==> config.mk <==
export PLATFORM = asap7
export DESIGN_NAME = if_stage
export DESIGN_NICKNAME = d
export VERILOG_FILES = /design/src/rtl/if_stage_pkg.sv /design/src/rtl/pc_redirect_buf.sv /design/src/rtl/if_stage.sv
export SDC_FILE = /design/constraint.sdc
export NUM_CORES = 1
export LEC_CHECK = 0
export ABC_CLOCK_PERIOD_IN_PS = 425
export BUFFER_PORTS_ARGS = -buffer_cell BUFx2_ASAP7_75t_R
export CORE_AREA = 1 1 14 14.2
export CORNER = BC
export CTS_BUF_LIST = BUFx8_ASAP7_75t_R
export CTS_CLUSTER_DIAMETER = 8
export DETAILED_ROUTE_END_ITERATION = 7
export DIE_AREA = 0 0 15 15.2
export HOLD_SLACK_MARGIN = 2.0
export PLACE_DENSITY_LB_ADDON = 0.15
export SYNTH_ARGS = -nofsm -noshare
export SYNTH_HDL_FRONTEND = slang
export SYNTH_SLANG_ARGS = --single-unit
==> constraint.sdc <==
# times in ps, capacitances in fF
create_clock -name clk_i -period 425 [get_ports clk_i]
set_clock_uncertainty 10 [all_clocks]
set_input_delay 0 -clock clk_i [delete_from_list [all_inputs] [get_ports clk_i]]
set_output_delay 0 -clock clk_i [all_outputs]
set_load 1 [all_outputs]
==> src/rtl/if_stage_pkg.sv <==
// Shared constants and small helpers for the instruction-fetch stage.
package if_stage_pkg;

   localparam int unsigned       INST_W           = 32;
   localparam logic [INST_W-1:0] RESET_PC_DEFAULT = 32'h0000_0000;
   localparam logic [INST_W-1:0] NOP_INST         = 32'h0000_0000;
   localparam logic [INST_W-1:0] PC_STEP          = 32'd4;

   function automatic logic [INST_W-1:0] word_align(input logic [INST_W-1:0] addr);
      return {addr[INST_W-1:2], 2'b00};
   endfunction

   function automatic logic is_misaligned(input logic [INST_W-1:0] addr);
      return (addr[1:0] != 2'b00);
   endfunction

endpackage

==> src/rtl/pc_redirect_buf.sv <==
// Redirect priority selection plus a one-entry buffer that holds a redirect
// arriving while the fetch stage is stalled.
module pc_redirect_buf
   import if_stage_pkg::*;
(
   input  logic              clk_i,
   input  logic              reset_i,
   input  logic              stall_i,
   input  logic              br_taken_i,
   input  logic [INST_W-1:0] br_target_i,
   input  logic              jump_i,
   input  logic [INST_W-1:0] jump_target_i,
   output logic              req_o,
   output logic              raw_misaligned_o,
   output logic              apply_o,
   output logic [INST_W-1:0] target_o
);

   logic              pend_v_q, pend_v_d;
   logic [INST_W-1:0] pend_t_q, pend_t_d;
   logic              req_s;
   logic              apply_s;
   logic [INST_W-1:0] raw_tgt_s;
   logic [INST_W-1:0] req_tgt_s;

   // Branch wins over jump (older instruction); a live request beats the buffer.
   always_comb begin
      req_s     = br_taken_i | jump_i;
      raw_tgt_s = br_taken_i ? br_target_i : jump_target_i;
      req_tgt_s = word_align(raw_tgt_s);
      apply_s   = ~stall_i & (req_s | pend_v_q);
      pend_v_d  = pend_v_q;
      pend_t_d  = pend_t_q;
      if (stall_i && req_s) begin
         pend_v_d = 1'b1;
         pend_t_d = req_tgt_s;
      end else if (apply_s) begin
         pend_v_d = 1'b0;
      end else begin
         pend_v_d = pend_v_q;
      end
   end

   // Pending-redirect register.
   always_ff @(posedge clk_i) begin
      if (reset_i) begin
         pend_v_q <= 1'b0;
         pend_t_q <= {INST_W{1'b0}};
      end else begin
         pend_v_q <= pend_v_d;
         pend_t_q <= pend_t_d;
      end
   end

   assign req_o            = req_s;
   assign raw_misaligned_o = req_s & is_misaligned(raw_tgt_s);
   assign apply_o          = apply_s;
   assign target_o         = req_s ? req_tgt_s : pend_t_q;

endmodule

==> src/rtl/if_stage.sv <==
// Instruction-fetch stage: PC register, redirect handling, fetch counter and
// sticky misaligned-target flag.
module if_stage
   import if_stage_pkg::*;
#(
   parameter logic [INST_W-1:0] RESET_PC = RESET_PC_DEFAULT
) (
   input  logic              clk_i,
   input  logic              reset_i,
   input  logic              stall_i,
   input  logic              br_taken_i,
   input  logic [INST_W-1:0] br_target_i,
   input  logic              jump_i,
   input  logic [INST_W-1:0] jump_target_i,
   output logic [INST_W-1:0] im_addr_o,
   input  logic [INST_W-1:0] im_data_i,
   output logic [INST_W-1:0] pc_o,
   output logic [INST_W-1:0] pc4_o,
   output logic [INST_W-1:0] inst_o,
   output logic              addr_err_o,
   output logic [INST_W-1:0] fetch_cnt_o
);

   logic [INST_W-1:0] pc_q, pc_d;
   logic [INST_W-1:0] cnt_q, cnt_d;
   logic              err_q, err_d;
   logic [INST_W-1:0] pc4_s;
   logic              req_s;
   logic              raw_mis_s;
   logic              apply_s;
   logic [INST_W-1:0] target_s;

   pc_redirect_buf u_redirect (
      .clk_i            (clk_i),
      .reset_i          (reset_i),
      .stall_i          (stall_i),
      .br_taken_i       (br_taken_i),
      .br_target_i      (br_target_i),
      .jump_i           (jump_i),
      .jump_target_i    (jump_target_i),
      .req_o            (req_s),
      .raw_misaligned_o (raw_mis_s),
      .apply_o          (apply_s),
      .target_o         (target_s)
   );

   // Next PC, fetch count and error flag; the error flag ignores Stall.
   always_comb begin
      pc4_s = pc_q + PC_STEP;
      pc_d  = pc_q;
      cnt_d = cnt_q;
      err_d = err_q | raw_mis_s;
      if (stall_i) begin
         pc_d  = pc_q;
         cnt_d = cnt_q;
      end else if (apply_s) begin
         pc_d  = target_s;
         cnt_d = cnt_q;
      end else begin
         pc_d  = pc4_s;
         cnt_d = cnt_q + 32'd1;
      end
   end

   // Architectural fetch-stage registers.
   always_ff @(posedge clk_i) begin
      if (reset_i) begin
         pc_q  <= RESET_PC;
         cnt_q <= {INST_W{1'b0}};
         err_q <= 1'b0;
      end else begin
         pc_q  <= pc_d;
         cnt_q <= cnt_d;
         err_q <= err_d;
      end
   end

   assign im_addr_o   = pc_q;
   assign pc_o        = pc_q;
   assign pc4_o       = pc4_s;
   assign inst_o      = apply_s ? NOP_INST : im_data_i;
   assign addr_err_o  = err_q;
   assign fetch_cnt_o = cnt_q;

endmodule

==> asap7_excerpts/config.mk <==
# Excerpt of asap7/config.mk
# The design's config.mk overrides what is set with ?=.
export DONT_USE_CELLS          = *x1p*_ASAP7* *xp*_ASAP7*
export DONT_USE_CELLS          += SDF* ICG*
export PLACE_DENSITY ?= 0.60
export MIN_ROUTING_LAYER       ?= M2
export MIN_CLK_ROUTING_LAYER   ?= M4
export MAX_ROUTING_LAYER       ?= M7
==> asap7_excerpts/tech.lef <==
# Excerpt of asap7/lef/asap7_tech_1x_201209.lef
LAYER M1
  TYPE ROUTING ;
  DIRECTION VERTICAL ;
  PITCH 0.036 ;
  WIDTH 0.018 ;
END M1
LAYER M2
  TYPE ROUTING ;
  DIRECTION HORIZONTAL ;
  WIDTH 0.018 ;
  PITCH 0.045 0.036 ;
END M2
LAYER M3
  TYPE ROUTING ;
  DIRECTION VERTICAL ;
  PITCH 0.036 ;
  WIDTH 0.018 ;
END M3
LAYER M4
  TYPE ROUTING ;
  DIRECTION HORIZONTAL ;
  PITCH 0.048 ;
  WIDTH 0.024 ;
END M4
LAYER M5
  TYPE ROUTING ;
  DIRECTION VERTICAL ;
  PITCH 0.048 ;
  WIDTH 0.024 ;
END M5
LAYER M6
  TYPE ROUTING ;
  DIRECTION HORIZONTAL ;
  PITCH 0.064 ;
  WIDTH 0.032 ;
END M6
LAYER M7
  TYPE ROUTING ;
  DIRECTION VERTICAL ;
  PITCH 0.064 ;
  WIDTH 0.032 ;
  TYPE ROUTING ;
  DIRECTION VERTICAL ;
END M7
# Excerpt of asap7/lef/asap7sc7p5t_28_R_1x_220121a.lef
SITE asap7sc7p5t
  CLASS CORE ;
  SIZE 0.054 BY 0.270 ;
END asap7sc7p5t
==> asap7_excerpts/setRC.tcl <==
# Excerpt of asap7/setRC.tcl
# kohm/um and fF/um, for estimates until the routed wires are extracted.
set_layer_rc -layer M2 -resistance 4.62311E-02 -capacitance 1.84542E-01
set_layer_rc -layer M3 -resistance 3.63251E-02 -capacitance 1.53955E-01
set_layer_rc -layer M4 -resistance 2.03083E-02 -capacitance 1.89434E-01
set_layer_rc -layer M5 -resistance 1.93005E-02 -capacitance 1.71593E-01
set_layer_rc -layer M6 -resistance 1.18619E-02 -capacitance 1.76146E-01
set_layer_rc -layer M7 -resistance 1.25311E-02 -capacitance 1.47030E-01
set_wire_rc -signal -resistance 3.23151E-02 -capacitance 1.73323E-01
set_wire_rc -clock -resistance 5.13971E-02 -capacitance 1.44549E-01
==> asap7_excerpts/cells.lib <==
/* Excerpt of the cell library that the flow read, with its values unchanged. Cells: for some kinds
   of gate, the type with the most total area after synthesis. It also covers part of the worst
   setup path after layout. Delay tables are given for some arcs of that path, cut to the rows and
   columns near its slews and loads. Further tables are examples, with their first few index points
   only. All files have the units and conditions of the first. Other cells, attributes and tables
   are omitted. */
/* asap7/lib/NLDM/asap7sc7p5t_INVBUF_RVT_FF_nldm_220122.lib.gz */
library (asap7sc7p5t_INVBUF_RVT_FF_nldm_211120) {
  delay_model : table_lookup;
  capacitive_load_unit (1,ff);
  leakage_power_unit : "1pW";
  time_unit : "1ps";
  voltage_unit : "1V";
  input_threshold_pct_fall : 50;
  input_threshold_pct_rise : 50;
  nom_temperature : 0;
  nom_voltage : 0.77;
  output_threshold_pct_fall : 50;
  output_threshold_pct_rise : 50;
  slew_lower_threshold_pct_fall : 10;
  slew_lower_threshold_pct_rise : 10;
  slew_upper_threshold_pct_fall : 90;
  slew_upper_threshold_pct_rise : 90;
  operating_conditions (PVT_0P77V_0C) {
    process : 1;
    temperature : 0;
    voltage : 0.77;
  }
  lu_table_template (delay_template_7x7_x1) {
    variable_1 : input_net_transition;
    variable_2 : total_output_net_capacitance;
  }
  cell (BUFx2_ASAP7_75t_R) {
    area : 0.0729;
    leakage_power () {
      value : 86.9786;
    }
    pin (Y) {
      direction : output;
      function : "A";
      timing () {
        related_pin : "A";
        timing_sense : positive_unate;
        timing_type : combinational;
        cell_rise (delay_template_7x7_x1) {
          index_1 ("5, 10");
          index_2 ("1.44, 2.88, 5.76");
          values ( \
            "12.833, 15.1458, 19.2469", \
            "14.375, 16.6819, 20.7855" \
          );
        }
      }
    }
    pin (A) {
      direction : input;
      capacitance : 0.577042;
    }
  }
}
/* asap7/lib/NLDM/asap7sc7p5t_OA_RVT_FF_nldm_211120.lib.gz */
library (asap7sc7p5t_OA_RVT_FF_nldm_211120) {
  cell (OA211x2_ASAP7_75t_R) {
    area : 0.11664;
    leakage_power () {
      value : 109.87;
    }
    pin (Y) {
      direction : output;
      function : "(A1 * B * C) + (A2 * B * C)";
    }
    pin (A1) {
      direction : input;
      capacitance : 0.541166;
    }
    pin (A2) {
      direction : input;
      capacitance : 0.570419;
    }
    pin (B) {
      direction : input;
      capacitance : 0.437017;
    }
    pin (C) {
      direction : input;
      capacitance : 0.447261;
    }
  }
}
/* asap7/lib/NLDM/asap7sc7p5t_SIMPLE_RVT_FF_nldm_211120.lib.gz */
library (asap7sc7p5t_SIMPLE_RVT_FF_nldm_250407) {
  lu_table_template (delay_template_7x7) {
    variable_1 : input_net_transition;
    variable_2 : total_output_net_capacitance;
  }
  cell (AND2x2_ASAP7_75t_R) {
    area : 0.08748;
    cell_leakage_power : 91.3895;
    leakage_power () {
      value : 91.3895;
    }
    pin (Y) {
      direction : output;
      function : "(A * B)";
    }
    pin (A) {
      direction : input;
      capacitance : 0.565527;
    }
    pin (B) {
      direction : input;
      capacitance : 0.577011;
    }
  }
  cell (OR4x1_ASAP7_75t_R) {
    area : 0.10206;
    pin (Y) {
      direction : output;
      function : "(A) + (B) + (C) + (D)";
      timing () {
        related_pin : "B";
        timing_sense : positive_unate;
        timing_type : combinational;
        cell_fall (delay_template_7x7) {
          index_1 ("40, 80");
          index_2 ("2.88, 5.76, 11.52");
          values ( \
            "38.4304, 46.4657, 60.6175", \
            "44.6894, 52.8877, 67.3359" \
          );
        }
      }
    }
    pin (A) {
      direction : input;
      capacitance : 0.65693;
    }
    pin (B) {
      direction : input;
      capacitance : 0.613645;
    }
    pin (C) {
      direction : input;
      capacitance : 0.612334;
    }
    pin (D) {
      direction : input;
      capacitance : 0.630443;
    }
  }
  cell (OR4x2_ASAP7_75t_R) {
    area : 0.11664;
    pin (Y) {
      direction : output;
      function : "(A) + (B) + (C) + (D)";
      timing () {
        related_pin : "C";
        timing_sense : positive_unate;
        timing_type : combinational;
        cell_fall (delay_template_7x7) {
          index_1 ("20, 40, 80");
          index_2 ("1.44, 2.88, 5.76, 11.52");
          values ( \
            "33.772, 37.0467, 42.2917, 50.8846", \
            "37.1491, 40.4303, 45.6838, 54.2735", \
            "42.4906, 45.891, 51.3268, 60.1022" \
          );
        }
      }
    }
    pin (A) {
      direction : input;
      capacitance : 0.656953;
    }
    pin (B) {
      direction : input;
      capacitance : 0.61397;
    }
    pin (C) {
      direction : input;
      capacitance : 0.611683;
    }
    pin (D) {
      direction : input;
      capacitance : 0.629715;
    }
  }
  cell (OR5x1_ASAP7_75t_R) {
    area : 0.11664;
    pin (Y) {
      direction : output;
      function : "(A) + (B) + (C) + (D) + (E)";
      timing () {
        related_pin : "A";
        timing_sense : positive_unate;
        timing_type : combinational;
        cell_fall (delay_template_7x7) {
          index_1 ("10, 20, 40, 80");
          index_2 ("2.88, 5.76, 11.52");
          values ( \
            "34.1527, 42.6577, 57.3906", \
            "36.6507, 45.1517, 59.8698", \
            "41.723, 50.2192, 64.9971", \
            "49.1674, 57.8134, 72.8704" \
          );
        }
      }
    }
    pin (A) {
      direction : input;
      capacitance : 0.56734;
    }
    pin (B) {
      direction : input;
      capacitance : 0.522478;
    }
    pin (C) {
      direction : input;
      capacitance : 0.520474;
    }
    pin (D) {
      direction : input;
      capacitance : 0.52088;
    }
    pin (E) {
      direction : input;
      capacitance : 0.561649;
    }
  }
  cell (XNOR2x2_ASAP7_75t_R) {
    area : 0.16038;
    pin (Y) {
      direction : output;
      function : "(A * B) + (!A * !B)";
      timing () {
        related_pin : "B";
        timing_sense : non_unate;
        timing_type : combinational;
        cell_rise (delay_template_7x7) {
          index_1 ("10, 20");
          index_2 ("1.44, 2.88");
          values ( \
            "21.748, 24.0141", \
            "24.3823, 26.647" \
          );
        }
      }
    }
    pin (A) {
      direction : input;
      capacitance : 1.08224;
    }
    pin (B) {
      direction : input;
      capacitance : 1.01434;
    }
  }
}
/* asap7/lib/NLDM/asap7sc7p5t_SEQ_RVT_FF_nldm_220123.lib */
library (asap7sc7p5t_SEQ_RVT_FF_nldm_220123) {
  lu_table_template (delay_template_7x7) {
    variable_1 : input_net_transition;
    variable_2 : total_output_net_capacitance;
  }
  power_lut_template (passive_power_template_7x1) {
    variable_1 : input_transition_time;
  }
  cell (DFFHQNx1_ASAP7_75t_R) {
    area : 0.2916;
    leakage_power () {
      value : 150.698;
    }
    pin (QN) {
      direction : output;
      function : "IQN";
      timing () {
        related_pin : "CLK";
        timing_sense : non_unate;
        timing_type : rising_edge;
        cell_fall (delay_template_7x7) {
          index_1 ("10, 20, 40");
          index_2 ("1.44, 2.88, 5.76, 11.52");
          values ( \
            "37.3171, 43.095, 51.954, 66.7169", \
            "40.0331, 45.8049, 54.6668, 69.46", \
            "43.9543, 49.7248, 58.5865, 73.3693" \
          );
        }
      }
    }
    pin (CLK) {
      direction : input;
      capacitance : 0.52201;
      internal_power () {
        when : "(!D * !QN)";
        fall_power (passive_power_template_7x1) {
          index_1 ("5, 10, 20");
          values ( \
            "0.729938, 0.724046, 0.718802" \
          );
        }
      }
    }
    pin (D) {
      direction : input;
      capacitance : 0.62135;
    }
    ff (IQN,IQNN) {
      clocked_on : "CLK";
      next_state : "!D";
    }
  }
}
* Yosys cells after proc, flatten, opt, wreduce, memory -nomap -nowiden
Cells that the tools add are included.
Storage, ports and cells: word-level logic and storage cells 24, input port bits 101, output and inout port bits 161, register bits 96
Operators by class: add/sub/neg operators 2, mux-type cells 6, reductions and logical operators 4, bitwise logic cells 7
Operators with widths (count):
- 32-bit 2-to-1 mux | 4
- 32-bit by 1-bit adder with 32-bit output, second input constant | 1
- 32-bit by 3-bit adder with 32-bit output, second input constant | 1
- 2-bit nonzero test | 2
- 1-bit bitwise OR | 3
- 1-bit bitwise AND | 2
- 1-bit 2-to-1 mux | 2
- 1-bit inverter | 2
- 2-bit AND reduction | 1
- 1-bit logical AND | 1

* Logic depth before layout (Yosys ltp)
depth after elaboration 5, gate-level depth with buffers 8, mapped depth without buffers 5

* Cells and area by module
From an unflattened synthesis, not the netlist that was laid out.
Second synthesis, totals: cell total of the unflattened synthesis 804, area total of the unflattened synthesis 96.826 um^2
Modules (own cells, without submodules):
- if_stage | sequential area each 18.954 um^2, cells each 521, area an instance 61.644 um^2, instances 1
- pc_redirect_buf | sequential area each 9.040 um^2, cells each 283, area an instance 35.182 um^2, instances 1

* Worst setup path after synthesis
No wires, ideal clock.
path kind register to register, from register cnt_q[13], in the netlist fetch_cnt_o[13], to register cnt_q[29], in the netlist fetch_cnt_o[29], arrival time 214.0 ps, setup time 13.9 ps, slack 187.1 ps, data required time 401.1 ps, buffers on the path 1, period minus slack after synthesis 237.9 ps, cell stages (with the launch flop) 7, path through DFFHQNx1 OR5x1 OR5x1 OR5x1 BUFx2 OR3x1 AOI21x1
On the way: longest elaborated chain between the ends 1
RTL lines:
- start: declaration | line if_stage.sv:25 | logic [INST_W-1:0] cnt_q, cnt_d;
- start signal: assignment | line if_stage.sv:69 | cnt_q <= {INST_W{1'b0}};
- start signal: assignment | line if_stage.sv:73 | cnt_q <= cnt_d;
- 32-bit by 1-bit adder with 32-bit output | line if_stage.sv:61 | cnt_d = cnt_q + 32'd1;
No other way between the ends. A chain may end at the register's enable or synchronous reset.

* Worst setup path after layout
from register pc_q[2], in the netlist im_addr_o[2], to output port pc4_o[20]
On the way: longest elaborated chain between the ends 1
RTL lines:
- start: declaration | line if_stage.sv:24 | logic [INST_W-1:0] pc_q, pc_d;
- start signal: assignment | line if_stage.sv:72 | pc_q <= pc_d;
- 32-bit by 3-bit adder with 32-bit output | line if_stage.sv:49 | pc4_s = pc_q + PC_STEP;
- end: declaration | line if_stage.sv:18 | output logic [INST_W-1:0] pc4_o,
No other way between the ends.

* Use of the excerpt's cells after synthesis
Cells by type:
- DFFHQNx1 | count 94, area of all instances 27.410 um^2
- OA211x2 | count 60, area of all instances 6.998 um^2
- AND2x2 | count 79, area of all instances 6.911 um^2
- BUFx2 | count 87, area of all instances 6.342 um^2
- XNOR2x2 | count 25, area of all instances 4.010 um^2
- OR4x1 | count 18, area of all instances 1.837 um^2
- OR5x1 | count 13, area of all instances 1.516 um^2
- OR4x2 | count 3, area of all instances 0.350 um^2
- other types (24) | count 435, area of all instances 39.424 um^2
- all cells | count 814, area of all instances 94.799 um^2

* Slew, load and delay along the final worst setup path
Loads are pin plus wire capacitance. Wire resistance can move a delay away from a plain table lookup.
Start of the path: path kind register to output, clock arrival at the launching flip-flop 42.1 ps
Arcs:
- DFFHQNx1 | pins CLK -> QN, edges rise -> fall, wire delay to the input 0.0 ps, input transition 14.3 ps, fanout 6, load capacitance 4.74 fF, cell delay 49.7 ps, arrival at the output 91.8 ps
- OR5x1 | pins A -> Y, edges fall -> fall, wire delay to the input 0.6 ps, input transition 35.6 ps, fanout 9, load capacitance 7.95 fF, cell delay 54.2 ps, arrival at the output 146.6 ps
- OR4x1 | pins B -> Y, edges fall -> fall, wire delay to the input 1.1 ps, input transition 49.9 ps, fanout 8, load capacitance 7.35 fF, cell delay 51.0 ps, arrival at the output 198.7 ps
- OR4x2 | pins C -> Y, edges fall -> fall, wire delay to the input 1.7 ps, input transition 45.7 ps, fanout 4, load capacitance 3.75 fF, cell delay 42.7 ps, arrival at the output 243.1 ps
- XNOR2x2 | pins B -> Y, edges fall -> rise, wire delay to the input 0.4 ps, input transition 19.0 ps, fanout 1, load capacitance 0.65 fF, cell delay 22.9 ps, arrival at the output 266.3 ps
- BUFx2 | pins A -> Y, edges rise -> rise, wire delay to the input 0.1 ps, input transition 6.8 ps, fanout 1, load capacitance 1.20 fF, cell delay 13.0 ps, arrival at the output 279.3 ps
At the end point: arrival time 279.5 ps, data required time 415.0 ps, slack 135.5 ps

==> run metrics <==
CP peak stage delay=~54 ps; CP max-delay cell=OR5x1; dpl cells=around 1,100; WL final=about 2600 µm; PwrDens=slightly below 7000 mW/mm²; DIE WIDTH=15 µm; Ys Warns=1; Final GP Congestion=around 0.57; syn_area_per_cell=approximately 0.12 µm²; vias in the first global route=~8,000; Worst-Margin Slew=~170 ps; initial DRC count=about 250; CP Launch Type=flip-flop; fin nets=roughly 1,300; Clock Tree Buf Depth=2; max-cap viol count=0; Synth Register Bits=94; Fin. Hold Viols=0; Seq pwr share=43.8%; root buf cell=BUFx8; PortBufs=approximately 260; CP Capture Type=output port; worst hold path type=in2reg; total CTS buffers=9; area post-placement=approximately 110 µm²; sequential element share of the synthesized area=a little under 30%; core area=approximately 170 µm²; area of the die=between 200 and 250 µm²; Final period util=68.11%; Main synth FF type=DFFHQNx1; hold_buf cts=154; clock network power share=approximately 28%; number of H-tree levels=3; area leader, netlist=DFFHQNx1; n_diodes=0; Die Y=~15 µm; Post-synth top cells=DFFHQNx1, INVx1, BUFx2, AND2x2, OA211x2; worst-path maximum fanout=9; Post-Syn Instances=between 800 and 900; DRC=0; Initial Utilization=around 56%; GRT Overall Usage=between 10% and 20%; gr ovfl total=0; post-route design area=approximately 120 µm²; vias=between 9,000 and 10,000; cell with the most instances after synthesis=DFFHQNx1; sum of negative setup slack=0 ps; largest net degree at the start of global routing=64; I/O pin count=roughly 260; share of cells above drive strength 1=between 50% and 60%; Comb power frac=28.0%; post-route ant nets=0; Max Clk Rate=roughly 3500 MHz; min Tclk post-route=289.5 ps; CTS tree=built; static leakage=roughly 78 nW; Setup violations, final=0; ranking of synthesized cells by area=DFFHQNx1, OA211x2, AND2x2; area growth from synthesis to layout=30.64%; relative slew slack=around 47%; drt first pass iters=4; area share of the largest cell type after synthesis=about 29%; Reg2Reg Setup Slack=~170 ps; Clock Latency Late Sink=around 43 ps; fillers=943; cell family with most CP delay=simple AND/OR/NAND/NOR gates; WP data required=just over 400 ps; cell row count=48; Cell variety after synth=32; WP data arrival=279 ps; CTS resizes=0; Detailed Place HPWL=1850 µm; DR WL/cell=slightly above 2 µm; sw frac=between 20 and 30%; FFs w/ async S/R, synth=0%; synthesized cell area=roughly 95 µm²; worst-path cell chain=OR5x1 > OR4x1 > OR4x2 > XNOR2x2 > BUFx2; first-pass GRT wire length=roughly 4000 µm; Psw=around 250 µW; CP bufs+invs=1; fin cells=between 1,000 and 1,500; via/cell ratio=7.184; clk sink count=94; Worst-path clk slew=about 14 ps; crit path kind=reg2out; setup bufs post-CTS=0; overall power=~850 µW; fin util=around 74%; status=completed; Worst VDD drop=roughly 0.0028 V; internal power=roughly 600 µW; Pins Over Slew Limit=0; RSZ-0062 raised after global routing=false
final timing paths:
| kind | from | endpoint | cells after the start |
|---|---|---|---|
| worst max-delay path | im_addr_o[2] | pc4_o[20] | 5 |
| worst min-delay path | br_target_i[4] | im_addr_o[4] | 4 |
| worst max register to register | u_redirect.pend_v_q | fetch_cnt_o[23] | 5 |
| worst min register to register | fetch_cnt_o[2] | fetch_cnt_o[2] | 2 |
placed cells by master, fill, tap and decap left out, drive strengths merged:
cell type,count
BUF,425
INV,97
DFFHQN,94
AND2,79
OA211,60
NAND2,58
OR3,53
AO21,49
XNOR2,25
OA21,25
NOR2,24
OAI21,21
OR4,21
AOI211,19
OR2,17
AOI21,16
OR5,13
AND3,11
AND4,10
AO221,10
OAI22,8
AO32,8
AND5,7
TIELO,6
NOR3,3
OA22,2
XOR2,1
worst min-delay path, delay by kind of cell:
kind            cells  cell delay (ps)
buf+inv             1               12
compound gates      3               55
routing by layer:
| layer | GRT usage [%] | up-vias | wire length (µm) |
|---|---|---|---|
| M1 | - | 3477 | - |
| M2 | 31.81 | 4683 | 971 |
| M3 | 25.21 | 746 | 1142 |
| M4 | 4.535 | 131 | 373 |
| M5 | 4.167 | 0 | 110 |
| M6 | 0 | 0 | 0 |
| M7 | 0 | - | 0 |
power groups by stage:
stage	clock, mW	sequential (mW)	combinational [mW]
global placement	0	0.382	0.200
CTS	0.240	0.371	0.235
global route	0.249	0.373	0.247
detailed placement	0	0.382	0.200
finish	0.239	0.371	0.237
floorplan	0	0.379	0.145
state kept, by name, indices dropped and copies added, names as in the netlist:
signal	count
addr_err_o	1
fetch_cnt_o	32
im_addr_o	30
u_redirect.pend_t_q	30
u_redirect.pend_v_q	1
final cells by class:
| cell class | count | area [µm²] | area share (%) |
|---|---|---|---|
| clock buffers | 9 | 1.575 | 1.271 |
| clock inverters | 7 | 0.5978 | 0.4827 |
| inverters | 90 | 3.937 | 3.179 |
| multi-input cells | 540 | 56.77 | 45.84 |
| flip-flops and latches | 94 | 27.41 | 22.13 |
| well taps | 96 | 2.799 | 2.260 |
| tie cells | 6 | 0.2624 | 0.2119 |
| repair buffers | 416 | 30.49 | 24.62 |
cells by family (layout without fill, tap and decap cells):
logic type	after synthesis	in the layout	share of synthesized area, %
other	1	6	0.04614
XOR/XNOR	26	26	4.399
flip-flops	94	94	28.91
AND/OR/NAND/NOR	296	296	28.76
AO/OA/AOI/OAI	218	218	26.73
buffers and inverters	179	522	11.15
through the flow:
step | hold WS, ps | setup slack [ps]
after floorplan | 2.399 | 187.1
after global placement | 15.32 | 146.0
after detailed placement | 15.06 | 140.7
after CTS | 2.076 | 135.9
after global routing | 2.759 | 129.1
final | 3.396 | 135.5
Power figures use the tool's default switching activity.
